`config.mk`:
```
export PLATFORM = ihp-sg13g2
export DESIGN_NAME = apb_timer
export DESIGN_NICKNAME = d
export VERILOG_FILES = /design/src/rtl/apb_timer_pkg.sv /design/src/rtl/apb_timer_prescaler.sv /design/src/rtl/apb_timer.sv
export SDC_FILE = /design/constraint.sdc
export NUM_CORES = 1
export LEC_CHECK = 0
export CORE_AREA = 20 20 97 100
export CTS_BUF_LIST = sg13g2_buf_8
export DETAILED_ROUTE_END_ITERATION = 6
export DIE_AREA = 0 0 117 120
export DONT_BUFFER_PORTS = 1
export PLACE_DENSITY = 0.61
export SLEW_MARGIN = 30
export SYNTH_ARGS = -nofsm -noshare
export SYNTH_HDL_FRONTEND = slang
export SYNTH_SLANG_ARGS = --single-unit
export TNS_END_PERCENT = 100
```
`constraint.sdc`:
```
create_clock -name pclk -period 1.73 [get_ports pclk]
set_clock_uncertainty 0.2 [all_clocks]
set_input_delay 0.346 -clock pclk [delete_from_list [all_inputs] [get_ports pclk]]
set_output_delay 0.346 -clock pclk [all_outputs]
set_load 0.02 [all_outputs]
```
`src/rtl/apb_timer_pkg.sv`:
```
// Shared constants for the APB timer: register addresses, control/status
// bit positions and the prescaler tap-mask helper.
package apb_timer_pkg;

  // Register addresses
  localparam logic [7:0] ADDR_TDR  = 8'h00;
  localparam logic [7:0] ADDR_TCR  = 8'h01;
  localparam logic [7:0] ADDR_TSR  = 8'h02;
  localparam logic [7:0] ADDR_TCNT = 8'h03;

  // TCR bit positions
  localparam int TCR_LOAD   = 7;
  localparam int TCR_DIR    = 5;
  localparam int TCR_EN     = 4;
  localparam int TCR_CKS_HI = 1;
  localparam int TCR_CKS_LO = 0;

  // Writable TCR bits; reserved bits 6,3,2 always read back as zero
  localparam logic [7:0] TCR_WMASK = 8'hB3;

  // TSR bit positions
  localparam int TSR_OVF = 0;
  localparam int TSR_UDF = 1;

  // Low (cks+1) bits of the prescaler counter that must all be zero for a tick
  function automatic logic [3:0] prescale_mask(input logic [1:0] cks);
    logic [3:0] m;
    case (cks)
      2'b00:   m = 4'b0001;
      2'b01:   m = 4'b0011;
      2'b10:   m = 4'b0111;
      default: m = 4'b1111;
    endcase
    return m;
  endfunction

endpackage

```
`src/rtl/apb_timer_prescaler.sv`:
```
// Free-running 4-bit prescaler. tick pulses for one pclk whenever the low
// (cks+1) bits of the counter sit at zero, giving a period of 2^(cks+1).
// The mux is combinational, so a new cks applies at the next wrap of the
// newly selected bits.
module timer_prescaler
  import apb_timer_pkg::*;
(
  input  logic       pclk,
  input  logic       presetn,
  input  logic [1:0] cks,
  output logic       tick
);

  logic [3:0] cnt;

  // Counter runs continuously; only reset clears it so pausing the timer
  // does not disturb the prescaler phase.
  always_ff @(posedge pclk or negedge presetn) begin
    if (!presetn) begin
      cnt <= 4'd0;
    end else begin
      cnt <= cnt + 4'd1;
    end
  end

  // Tick when the selected low bits have wrapped to zero
  always_comb begin
    tick = ((cnt & prescale_mask(cks)) == 4'd0);
  end

endmodule

```
`src/rtl/apb_timer.sv`:
```
// 8-bit up/down timer with APB slave register interface.
//
// Bus handshake: zero wait states, pready is tied high, so every access
// completes in its access phase (psel & penable). A write commits on the
// rising pclk edge of that phase; read data is combinational from paddr
// while psel & ~pwrite. Unmapped addresses raise pslverr in the access
// phase, ignore writes and read as zero.
module apb_timer
  import apb_timer_pkg::*;
#(
  parameter int ADDR_W = 8,
  parameter int DATA_W = 8
) (
  input  logic              pclk,
  input  logic              presetn,
  input  logic              psel,
  input  logic              penable,
  input  logic              pwrite,
  input  logic [ADDR_W-1:0] paddr,
  input  logic [DATA_W-1:0] pwdata,
  output logic [DATA_W-1:0] prdata,
  output logic              pready,
  output logic              pslverr,
  output logic              ovf_int,
  output logic              udf_int
);

  logic [DATA_W-1:0] tdr;
  logic [DATA_W-1:0] tcr;
  logic [DATA_W-1:0] tcnt;
  logic              ovf_flag;
  logic              udf_flag;

  logic mapped;
  logic wr_access;
  logic wr_tdr;
  logic wr_tcr;
  logic wr_tsr;
  logic tick;
  logic ctl_load;
  logic ctl_dir;
  logic ctl_en;
  logic count_step;
  logic ovf_set;
  logic udf_set;

  // Address decode and write strobes
  always_comb begin
    mapped    = (paddr < ADDR_W'(4));
    wr_access = psel && penable && pwrite;
    wr_tdr    = wr_access && (paddr == ADDR_W'(ADDR_TDR));
    wr_tcr    = wr_access && (paddr == ADDR_W'(ADDR_TCR));
    wr_tsr    = wr_access && (paddr == ADDR_W'(ADDR_TSR));
  end

  // Bus response: never stalls, errors only on unmapped access phase
  always_comb begin
    pready  = 1'b1;
    pslverr = psel && penable && !mapped;
  end

  // Read mux, zero whenever not a read
  always_comb begin
    prdata = '0;
    if (psel && !pwrite) begin
      case (paddr)
        ADDR_W'(ADDR_TDR):  prdata = tdr;
        ADDR_W'(ADDR_TCR):  prdata = tcr;
        ADDR_W'(ADDR_TSR):  prdata = DATA_W'({udf_flag, ovf_flag});
        ADDR_W'(ADDR_TCNT): prdata = tcnt;
        default:            prdata = '0;
      endcase
    end
  end

  // Reload and control registers; TCR reserved bits are forced to zero
  always_ff @(posedge pclk or negedge presetn) begin
    if (!presetn) begin
      tdr <= '0;
      tcr <= '0;
    end else begin
      if (wr_tdr) tdr <= pwdata;
      if (wr_tcr) tcr <= pwdata & DATA_W'(TCR_WMASK);
    end
  end

  timer_prescaler u_prescaler (
    .pclk    (pclk),
    .presetn (presetn),
    .cks     (tcr[TCR_CKS_HI:TCR_CKS_LO]),
    .tick    (tick)
  );

  // Control fields and wrap detection, all from the currently held TCR so a
  // write in the same cycle as a tick still uses the old settings.
  always_comb begin
    ctl_load   = tcr[TCR_LOAD];
    ctl_dir    = tcr[TCR_DIR];
    ctl_en     = tcr[TCR_EN];
    count_step = tick && ctl_en && !ctl_load;
    udf_set    = count_step && ctl_dir && (tcnt == '0);
    ovf_set    = count_step && !ctl_dir && (tcnt == '1);
  end

  // Counter: load has priority and suppresses counting
  always_ff @(posedge pclk or negedge presetn) begin
    if (!presetn) begin
      tcnt <= '0;
    end else if (ctl_load) begin
      tcnt <= tdr;
    end else if (count_step) begin
      if (ctl_dir) tcnt <= tcnt - DATA_W'(1);
      else         tcnt <= tcnt + DATA_W'(1);
    end
  end

  // Sticky flags: software write-0-to-clear, hardware set wins a tie
  always_ff @(posedge pclk or negedge presetn) begin
    if (!presetn) begin
      ovf_flag <= 1'b0;
      udf_flag <= 1'b0;
    end else begin
      if (wr_tsr && !pwdata[TSR_OVF]) ovf_flag <= 1'b0;
      if (wr_tsr && !pwdata[TSR_UDF]) udf_flag <= 1'b0;
      if (ovf_set) ovf_flag <= 1'b1;
      if (udf_set) udf_flag <= 1'b1;
    end
  end

  // Level interrupts mirror the status flags
  always_comb begin
    ovf_int = ovf_flag;
    udf_int = udf_flag;
  end

endmodule

```
Yosys cells after proc, flatten, opt, wreduce, memory -nomap -nowiden
Cells that the tools add are included.
{ "classes": {"n_bitwise": 1, "order_cmp": 1, "add_sub_neg": 3, "eq_ne": 6, "reduce_logical": 28, "n_mux": 10} }
{ "op_table": {"columns": ["op", "n"], "rows": [
  ["$mux W8", 4],
  ["$pmux W8 S4", 1],
  ["$eq A8 B2 Y1 const B", 2],
  ["$logic_not A8 Y1", 2],
  ["$logic_and A1 B1 Y1", 15],
  ["$pmux W4 S3", 1],
  ["$add A8 B1 Y8 const B", 1],
  ["$eq A8 B1 Y1 const B", 1],
  ["$eq A8 B8 Y1 const B", 1],
  ["$lt A8 B3 Y1 const B", 1],
  ["$sub A8 B1 Y8 const B", 1],
  ["$logic_not A1 Y1", 6],
  ["$reduce_bool A2 Y1", 3],
  ["$add A4 B1 Y4 const B", 1],
  ["$and A4 B4 Y4", 1],
  ["$logic_not A4 Y1", 1],
  ["$mux W1", 4],
  ["$eq A2 B1 Y1 const B", 1],
  ["$eq A2 B2 Y1 const B", 1],
  ["$logic_not A2 Y1", 1]
]} }
{ "word_totals": {"ff_bits": 27, "input_bits": 21} }

Depth between registers and ports, before layout
Gate-level depths: netlist (run 1).
{ "depth": {"word_depth": 9, "depth_mapped": 6} }

Modules after synthesis
Synthesis (run 1) repeated with hierarchy kept, for this count alone.
{ "hier_totals": {"cells_unflattened": 169, "hier_area_um2": 2917.2} }
{ "modules_own_cells": {"columns": ["mod", "cells_per_inst", "area_per_inst_um2", "seq_area_each_um2", "instances"], "rows": [
  ["apb_timer", 156, 2619.7, 1126.7, 1],
  ["timer_prescaler", 13, 297.6, 196.0, 1]
]} }

Worst setup path after synthesis (run 1)
No wires, ideal clock.
{ "synth_path": {"kind": "input-to-output", "from": "input paddr[4]", "to": "output prdata[2]", "cell_stages": 5, "path_slack_ps": 116, "path_buffers": 1, "arrival_time_ps": 1068, "t_required_ps": 1184, "path_cell_list": "or4_1 -> nor3_1 -> nand3b_1 -> buf_1 -> nor2_1"} }
{ "synth_via": {"elab_chain_len": 3, "elab_cells_between_ends": 6} }
{ "synth_rtl": {"columns": ["item", "line", "source"], "rows": [
  ["start: declaration", "apb_timer.sv:19", "input logic [ADDR_W-1:0] paddr,"],
  ["$eq A8 B2 Y1, or another cell as far along", "apb_timer.sv:66", "case (paddr)"],
  ["$pmux W8 S4 *", "apb_timer.sv:66", null],
  ["$mux W8 *", "apb_timer.sv:65", "if (psel && !pwrite) begin"],
  ["end: declaration", "apb_timer.sv:21", "output logic [DATA_W-1:0] prdata,"]
]} }
Every way passes the cells marked *; elsewhere a longest branch is shown, timed or not.

Worst setup path after layout (run 1)
{ "layout_path": {"from": "input paddr[4]", "to": "output prdata[0]"} }
The elaborated chain is that of the path after synthesis.

==> results of run 1 <==
==> area by class of cell <==
class | count | area (µm²)
Clock buffer | 5 | 118
Fill cell | 335 | 2800
Timing Repair Buffer | 13 | 118
Tie cell | 1 | 7.26
Multi-Input combinational cell | 122 | 1390
Sequential cell | 27 | 1320
Clock inverter | 1 | 5.44
Inverter | 7 | 38.1
==> final timing paths <==
path,start,to,slack [ns],cells after the start
min reg2reg,u_prescaler.cnt[3]$_DFF_PN0_,u_prescaler.cnt[3]$_DFF_PN0_,0.08,1
max in group asynchronous,presetn,tcnt[7]$_DFFE_PN0P_,1.21,0
min,u_prescaler.cnt[3]$_DFF_PN0_,u_prescaler.cnt[3]$_DFF_PN0_,0.08,1
min in group asynchronous,presetn,u_prescaler.cnt[0]$_DFF_PN0_,0.10,0
max,paddr[4],prdata[0],0.09,6
max reg2reg,tcr[1]$_DFFE_PN0P_,tcnt[6]$_DFFE_PN0P_,0.28,5
==> worst max-delay path, delay by kind of cell <==
| kind | cells | cell delay (ns) |
|---|---|---|
| buffers and inverters | 2 | 0.22 |
| AND/OR/NAND/NOR | 4 | 0.52 |
==> cells by family after synthesis <==
| kind of cell | Yosys count | synth area share [%] |
|---|---|---|
| simple gates | 66 | 21.4 |
| compound gates | 32 | 11.4 |
| flops | 27 | 46.9 |
| mux | 20 | 14.3 |
| buf+inv | 14 | 3.73 |
| xor+xnor | 4 | 2.06 |
| other cells | 1 | 0.257 |
==> what timing repair did <==
item                                    in CTS  in global routing
resized for setup                            0                  1
setup buffers                                0                  0
endpoints found under the setup margin       0                  8
==> per-layer routing <==
| layer | part of all wire [%] | track usage, % |
|---|---|---|
| Metal5 | 0.53 | 0 |
| Metal4 | 3.9 | 0.0694 |
| Metal3 | 43 | 8.44 |
| Metal2 | 52 | 14.6 |
==> placed cells by master (no fill, tap or decap), types with 2 or more instances in the layout <==
| cell | count |
|---|---|
| dfrbpq_1 | 27 |
| mux2_1 | 18 |
| nor2_1 | 15 |
| o21ai_1 | 14 |
| nand2_1 | 12 |
| a22oi_1 | 10 |
| buf_2 | 9 |
| nand3_1 | 8 |
| inv_1 | 8 |
| nor3_1 | 7 |
| buf_8 | 5 |
| nand2b_1 | 4 |
| a21oi_1 | 4 |
| a21o_1 | 4 |
| xnor2_1 | 3 |
| nand3b_1 | 3 |
| nor2b_1 | 3 |
| nor4_1 | 3 |
| buf_1 | 3 |
| or4_1 | 2 |
| mux4_1 | 2 |
==> per-stage QoR <==
step | hold WS (ns) | std cells | power [µW] | util [%]
after global routing | 0.0944 | 176 | 1290 | 51.7
after floorplan | 0.0611 | 164 | 899 | -
after CTS | 0.0837 | 176 | 1260 | 51.6
after global placement | 0.0751 | 170 | 902 | 49.5
after detailed placement | 0.0790 | 170 | 903 | 49.5
final | 0.0817 | 176 | 1260 | 51.7
==> state kept, by name, summed over array words and instances (netlist names) <==
signal and count:
ovf_int 1, tcnt 8, udf_int 1, tcr 5, tdr 8, u_prescaler.cnt 4
==> report_power, final <==
group          switching (µW)  internal [µW]  total (µW)
registers                9.45            851         860
logic                    16.3           20.2        36.5
clock network             147            215         363
==> metrics.txt, run 1 <==
status complete, no violations; Relative slew margins between 80% and 90%; Starting DRT DRC Count 53; final slew viol count 0; Worst Path Class, Setup in -> out; synth cell count leaders 27 x dfrbpq_1, 18 x mux2_1, 15 x nor2_1; Worst-path clk slew approximately 0.03 ns; Synth Warn # 1; vias in the first global route 1248; GP Congestion 0.507; antenna-violating nets left 0; vias post-DR ~1300; Setup-failing EPs final 0; CP startpoint kind input pin; initial antenna violation count 0; row count 20; Residual DRC 0; min Tclk post-route 1.64 ns; Total Wirelength about 5400 µm; Yosys reg bits 27; fmax ~0.61 GHz; count leader, synth dfrbpq_1; ratio of cells with drive above 1 in the final layout about 11%; sequential element share of the synthesized area 46.9%; final instance area approximately 3000 µm²; worst path arrival time 1.09 ns; Hold Fails Final Rpt 0; Final WS setup 0.0933 ns; Netlist cell types 31; P&R area growth vs syn 6.43%; slew at the pin closest to its max-slew limit 0.308 ns; DR vias/cell 7.19; clock sinks 27; syn_area_per_cell 17.2 µm²; crit-path max FO 8; Mapped Cells 164; Worst Hold Class reg -> reg; drt first pass iters 4; TritonCTS clock tree done; gr usage total 5.55%; RSZ-0062 raised after global routing no; Metal4 wire length 212 µm; dpl ws roughly 0.06 ns; final net count 198; first-pass GRT wire length 8470 µm; CTS Buf Count 5; die height roughly 120 µm; Synth top area share 46.9%; syn nets 185; Max IR drop VDD 0.00225 V; Wirelength per Cell just over 30 µm; DP HPWL 4330 µm; Hold Buf Count CTS 0; CP max stage delay approximately 0.23 ns; Metal3 wire length 2360 µm; max_cap viols 0; die area 14000 µm²; core box area 5810 µm²; port bufs 0; Pwr per Cell Area 419 nW/µm²; initial core utilization 48.6%; synth top area cells dfrbpq_1 47%, mux2_1 12%, o21ai_1 4.5%; Most used DFF post-synth dfrbpq_1; max-fanout violation count 0; Worst-Skew Late Latency 0.14 ns; largest net degree at the start of global routing 28; IO Count 33; placed inst area around 2900 µm²; GRT overflow 0; Chip Width 117 µm; Leak 0.188 µW; setup_tns 0 ns; Crit path required time approximately 1.2 ns; area leader, netlist dfrbpq_1; Syn Std Cell Area 2820 µm²; Metal2 Routed Length 2850 µm; # diodes 0; CTS H-tree depth 2; root buffer cell buf_8; slowest cell on the critical path or4_1; Cell Chain, Critical Path or4_1 > nor3_2 > nand3b_1 > buf_4 > nor2b_1 > buf_2; final worst path period share a little over nine tenths; Worst setup EP type output port; Max Root-Sink Buffers 2; n_taps 0
Note: power is estimated with default switching activity, not from simulation.
==> inputs of run 2 (changes only) <==
--- a/config.mk
+++ b/config.mk
@@ -5,14 +5,15 @@
 export SDC_FILE = /design/constraint.sdc
 export NUM_CORES = 1
 export LEC_CHECK = 0
-export CORE_AREA = 20 20 97 100
+export CORE_AREA = 20 20 98 101
 export CTS_BUF_LIST = sg13g2_buf_8
 export DETAILED_ROUTE_END_ITERATION = 6
-export DIE_AREA = 0 0 117 120
+export DIE_AREA = 0 0 118 121
 export DONT_BUFFER_PORTS = 1
 export PLACE_DENSITY = 0.61
 export SLEW_MARGIN = 30
 export SYNTH_ARGS = -nofsm -noshare
 export SYNTH_HDL_FRONTEND = slang
+export SYNTH_HIERARCHICAL = 1
 export SYNTH_SLANG_ARGS = --single-unit
 export TNS_END_PERCENT = 100
==> metrics.txt, run 2 <==
Worst Path Class, Setup in -> out; Yosys reg bits 27 (unchanged); drt first pass iters 4 (unchanged); IO Count 33 (unchanged); Sequential Area 1320 µm² (unchanged); final worst path period share 95.2% (+0.56 points); Starting DRT DRC Count 75 (+42%); crit-path max FO 8 (unchanged); core box area 5880 µm² (+1.3%); Worst setup EP type output port; slew at the pin closest to its max-slew limit 0.231 ns (-0.0779 ns); n_taps 0 (unchanged); synth cell count leaders 27 x dfrbpq_1, 17 x mux2_1, 12 x nand3_1, 12 x nor2_1, 10 x nand2_1; Wirelength per Cell 29.4 µm (-5.0%); post-route insts no fill 181 (+2.8%); TritonCTS clock tree done; Worst Hold Class reg -> reg; worst path arrival time 1.10 ns (about the same); hold depth 1 (unchanged); syn_area_per_cell 17.3 µm² (+0.35%); syn nets 190 (+2.7%); DP HPWL 4150 µm (-4.2%); Worst-path clk slew 0.03 ns (about the same); Pwr per Cell Area 410 nW/µm² (-2.4%); final instance area 3080 µm² (+2.7%); Synth Warn # 4 (+3); max_cap viols 0 (unchanged); Max Root-Sink Buffers 2 (unchanged); commonest non-fill, non-tap cell in the layout dfrbpq_1; row count 20 (unchanged); GP Congestion 0.601 (+18%); Syn Std Cell Area 2920 µm² (+3.4%); port bufs 0 (unchanged); Final WS setup 0.0835 ns (-0.00976 ns); Leak 0.189 µW (+0.28%); vias in the first global route 1271 (+1.8%); RR Endpoint tcnt[7]$_DFFE_PN0P_; Chip Width 118 µm (+0.85%); root buffer cell buf_8; P&R area growth vs syn 5.72%; fmax 0.607 GHz (-0.59%); placed cells 175 (+2.9%); Most used DFF post-synth dfrbpq_1; Max IR drop VDD 0.00343 V (+52%); antenna-violating nets left 0 (unchanged); initial antenna violation count 0 (unchanged); Synth top area share 45.3% (-1.5 points); CP max stage delay 0.24 ns (about the same); most frequent cells in the layout 27 x dfrbpq_1, 17 x mux2_1, 12 x nor2_1, 12 x nand3_1, 10 x nand2_1; CTS Buf Count 5 (unchanged); dpl ws 0.0536 ns (-0.00635 ns); Relative slew margins 90.8% (+3.1 points); Post-CTS Setup Inserts 0 (unchanged); synth top area cells dfrbpq_1 45%, mux2_1 11%, nand3_1 3.7%; status complete, no violations; Worst-Skew Late Latency 0.14 ns (about the same); die area 14300 µm² (+1.7%); Mapped Cells 169 (+3.0%); GRT overflow 0 (unchanged); Crit path required time 1.18 ns (about the same); Critical R2R Launch tcr[1]$_DFFE_PN0P_; max-fanout violation count 0 (unchanged); area leader, netlist dfrbpq_1; vias post-DR 1282 (+1.3%); FF-to-FF setup slack 0.21 ns (-0.07 ns); Setup-failing EPs final 0 (unchanged); Total Wirelength 5320 µm (-2.3%); gr usage total 5.41% (-0.14 points); Hold Startpoint u_prescaler/cnt[3]$_DFF_PN0_; multi-input logic area 1480 µm² (+6.0%); clock sinks 27 (unchanged); Cell Chain, Critical Path or4_1 > nor2_1 > nand3b_1 > buf_2 > nor2_1 > buf_2; sequential element share of the synthesized area 45.3% (-1.5 points); final net count 203 (+2.5%); count leader, synth dfrbpq_1; # diodes 0 (unchanged); WHS Endpoint u_prescaler/cnt[3]$_DFF_PN0_; Netlist cell types 33 (+6.5%); setup_tns 0 ns (unchanged); CP startpoint kind input pin; RSZ-0062 raised after global routing no; initial core utilization 49.6% (+1.0 points); first-pass GRT wire length 8290 µm (-2.1%); CTS H-tree depth 2 (unchanged); top flop regs tcnt x8, tdr x8, tcr x5; die height 121 µm (+0.83%); ratio of cells with drive above 1 in the final layout 9.94% (-0.85 points); fill count 337 (+0.60%); slowest cell on the critical path or4_1; reg2reg path depth 7 (+2); Hold Fails Final Rpt 0 (unchanged); placed inst area 2960 µm² (+3.0%); DR vias/cell 7.08 (-1.5%); largest net degree at the start of global routing 28 (unchanged); final slew viol count 0 (unchanged); min Tclk post-route 1.65 ns (+0.00976 ns); Residual DRC 0 (unchanged)
run 2: cell count changes in the layout (fill, tap and decap cells not counted), moves of 3 or more:
cell and change:
and2_1 +3, nor2_1 -3, buf_1 +4, or4_1 +4, inv_1 -3, nor2b_1 +5
o21ai_1 -6, nor3_1 -5, nand4_1 +3, nand3_1 +4, or2_1 +3
run 2: worst max-delay path: cells and delay by family:
| family | cells | cell delay, ns |
|---|---|---|
| buffers and inverters | 2 | 0.25 |
| AND/OR/NAND/NOR | 4 | 0.51 |
run 2: metrics by stage:
| step | power (µW) | hold slack, ns | utilization (%) |
|---|---|---|---|
| 2_1_floorplan | 904 | 0.0599 | - |
| 3_3_place_gp | 905 | 0.0712 | 50.3 |
| 3_5_place_dp | 905 | 0.0771 | 50.3 |
| 4_1_cts | 1270 | 0.0870 | 52.4 |
| 5_1_grt | 1300 | 0.0921 | 52.5 |
| 6_report | 1260 | 0.0887 | 52.5 |
run 2: layout make-up:
type / count / area share [%]
Sequential cell: 27 / 42.9
Inverter: 4 / 0.706
Multi-Input combinational cell: 127 / 47.9
Clock inverter: 1 / 0.176
Timing Repair Buffer: 16 / 4.29
Tie cell: 1 / 0.235
Clock buffer: 5 / 3.82
run 2: cells by family after synthesis:
family	share of synthesized area [%]
and+or+nand+nor	26.6
DFF	45.3
AOI/OAI and AO/OA	7.83
muxes	13.2
buffers and inverters	3.79
xor gates and xnor gates	2.99
other	0.249
run 2: timing repair:
| item | in CTS | in global routing |
|---|---|---|
| endpoints found under the hold margin | 0 | 0 |
| gates resized for setup | 0 | 1 |
| setup endpoints to repair | 0 | 8 |
| hold buffers | 0 | 0 |
run 2: power breakdown:
group | switching, µW | internal, µW | total (µW)
Clock | 149 | 215 | 365
Sequential | 11.3 | 844 | 856
Combinational | 17.9 | 25.1 | 43.0
Total | 178 | 1080 | 1260
run 2: how the worst max path moves through the flow:
stage                   from         to  slack, ns  depth (start not counted)
finish              paddr[4]  prdata[5]       0.08                          6
global route        paddr[4]  prdata[4]      0.006                          6
CTS                 paddr[4]  prdata[5]       0.05                          6
detailed placement  paddr[4]  prdata[5]       0.05                          6
global placement    paddr[4]  prdata[7]       0.10                          6
floorplan           paddr[4]  prdata[2]       0.15                          5
run 2: per-layer routing:
layer	track usage (%)	wire, µm	vias to the layer above
Metal5	0	0	-
Metal4	0	88	0
Metal3	8.83	2470	28
Metal2	13.5	2760	595
Metal1	-	-	659
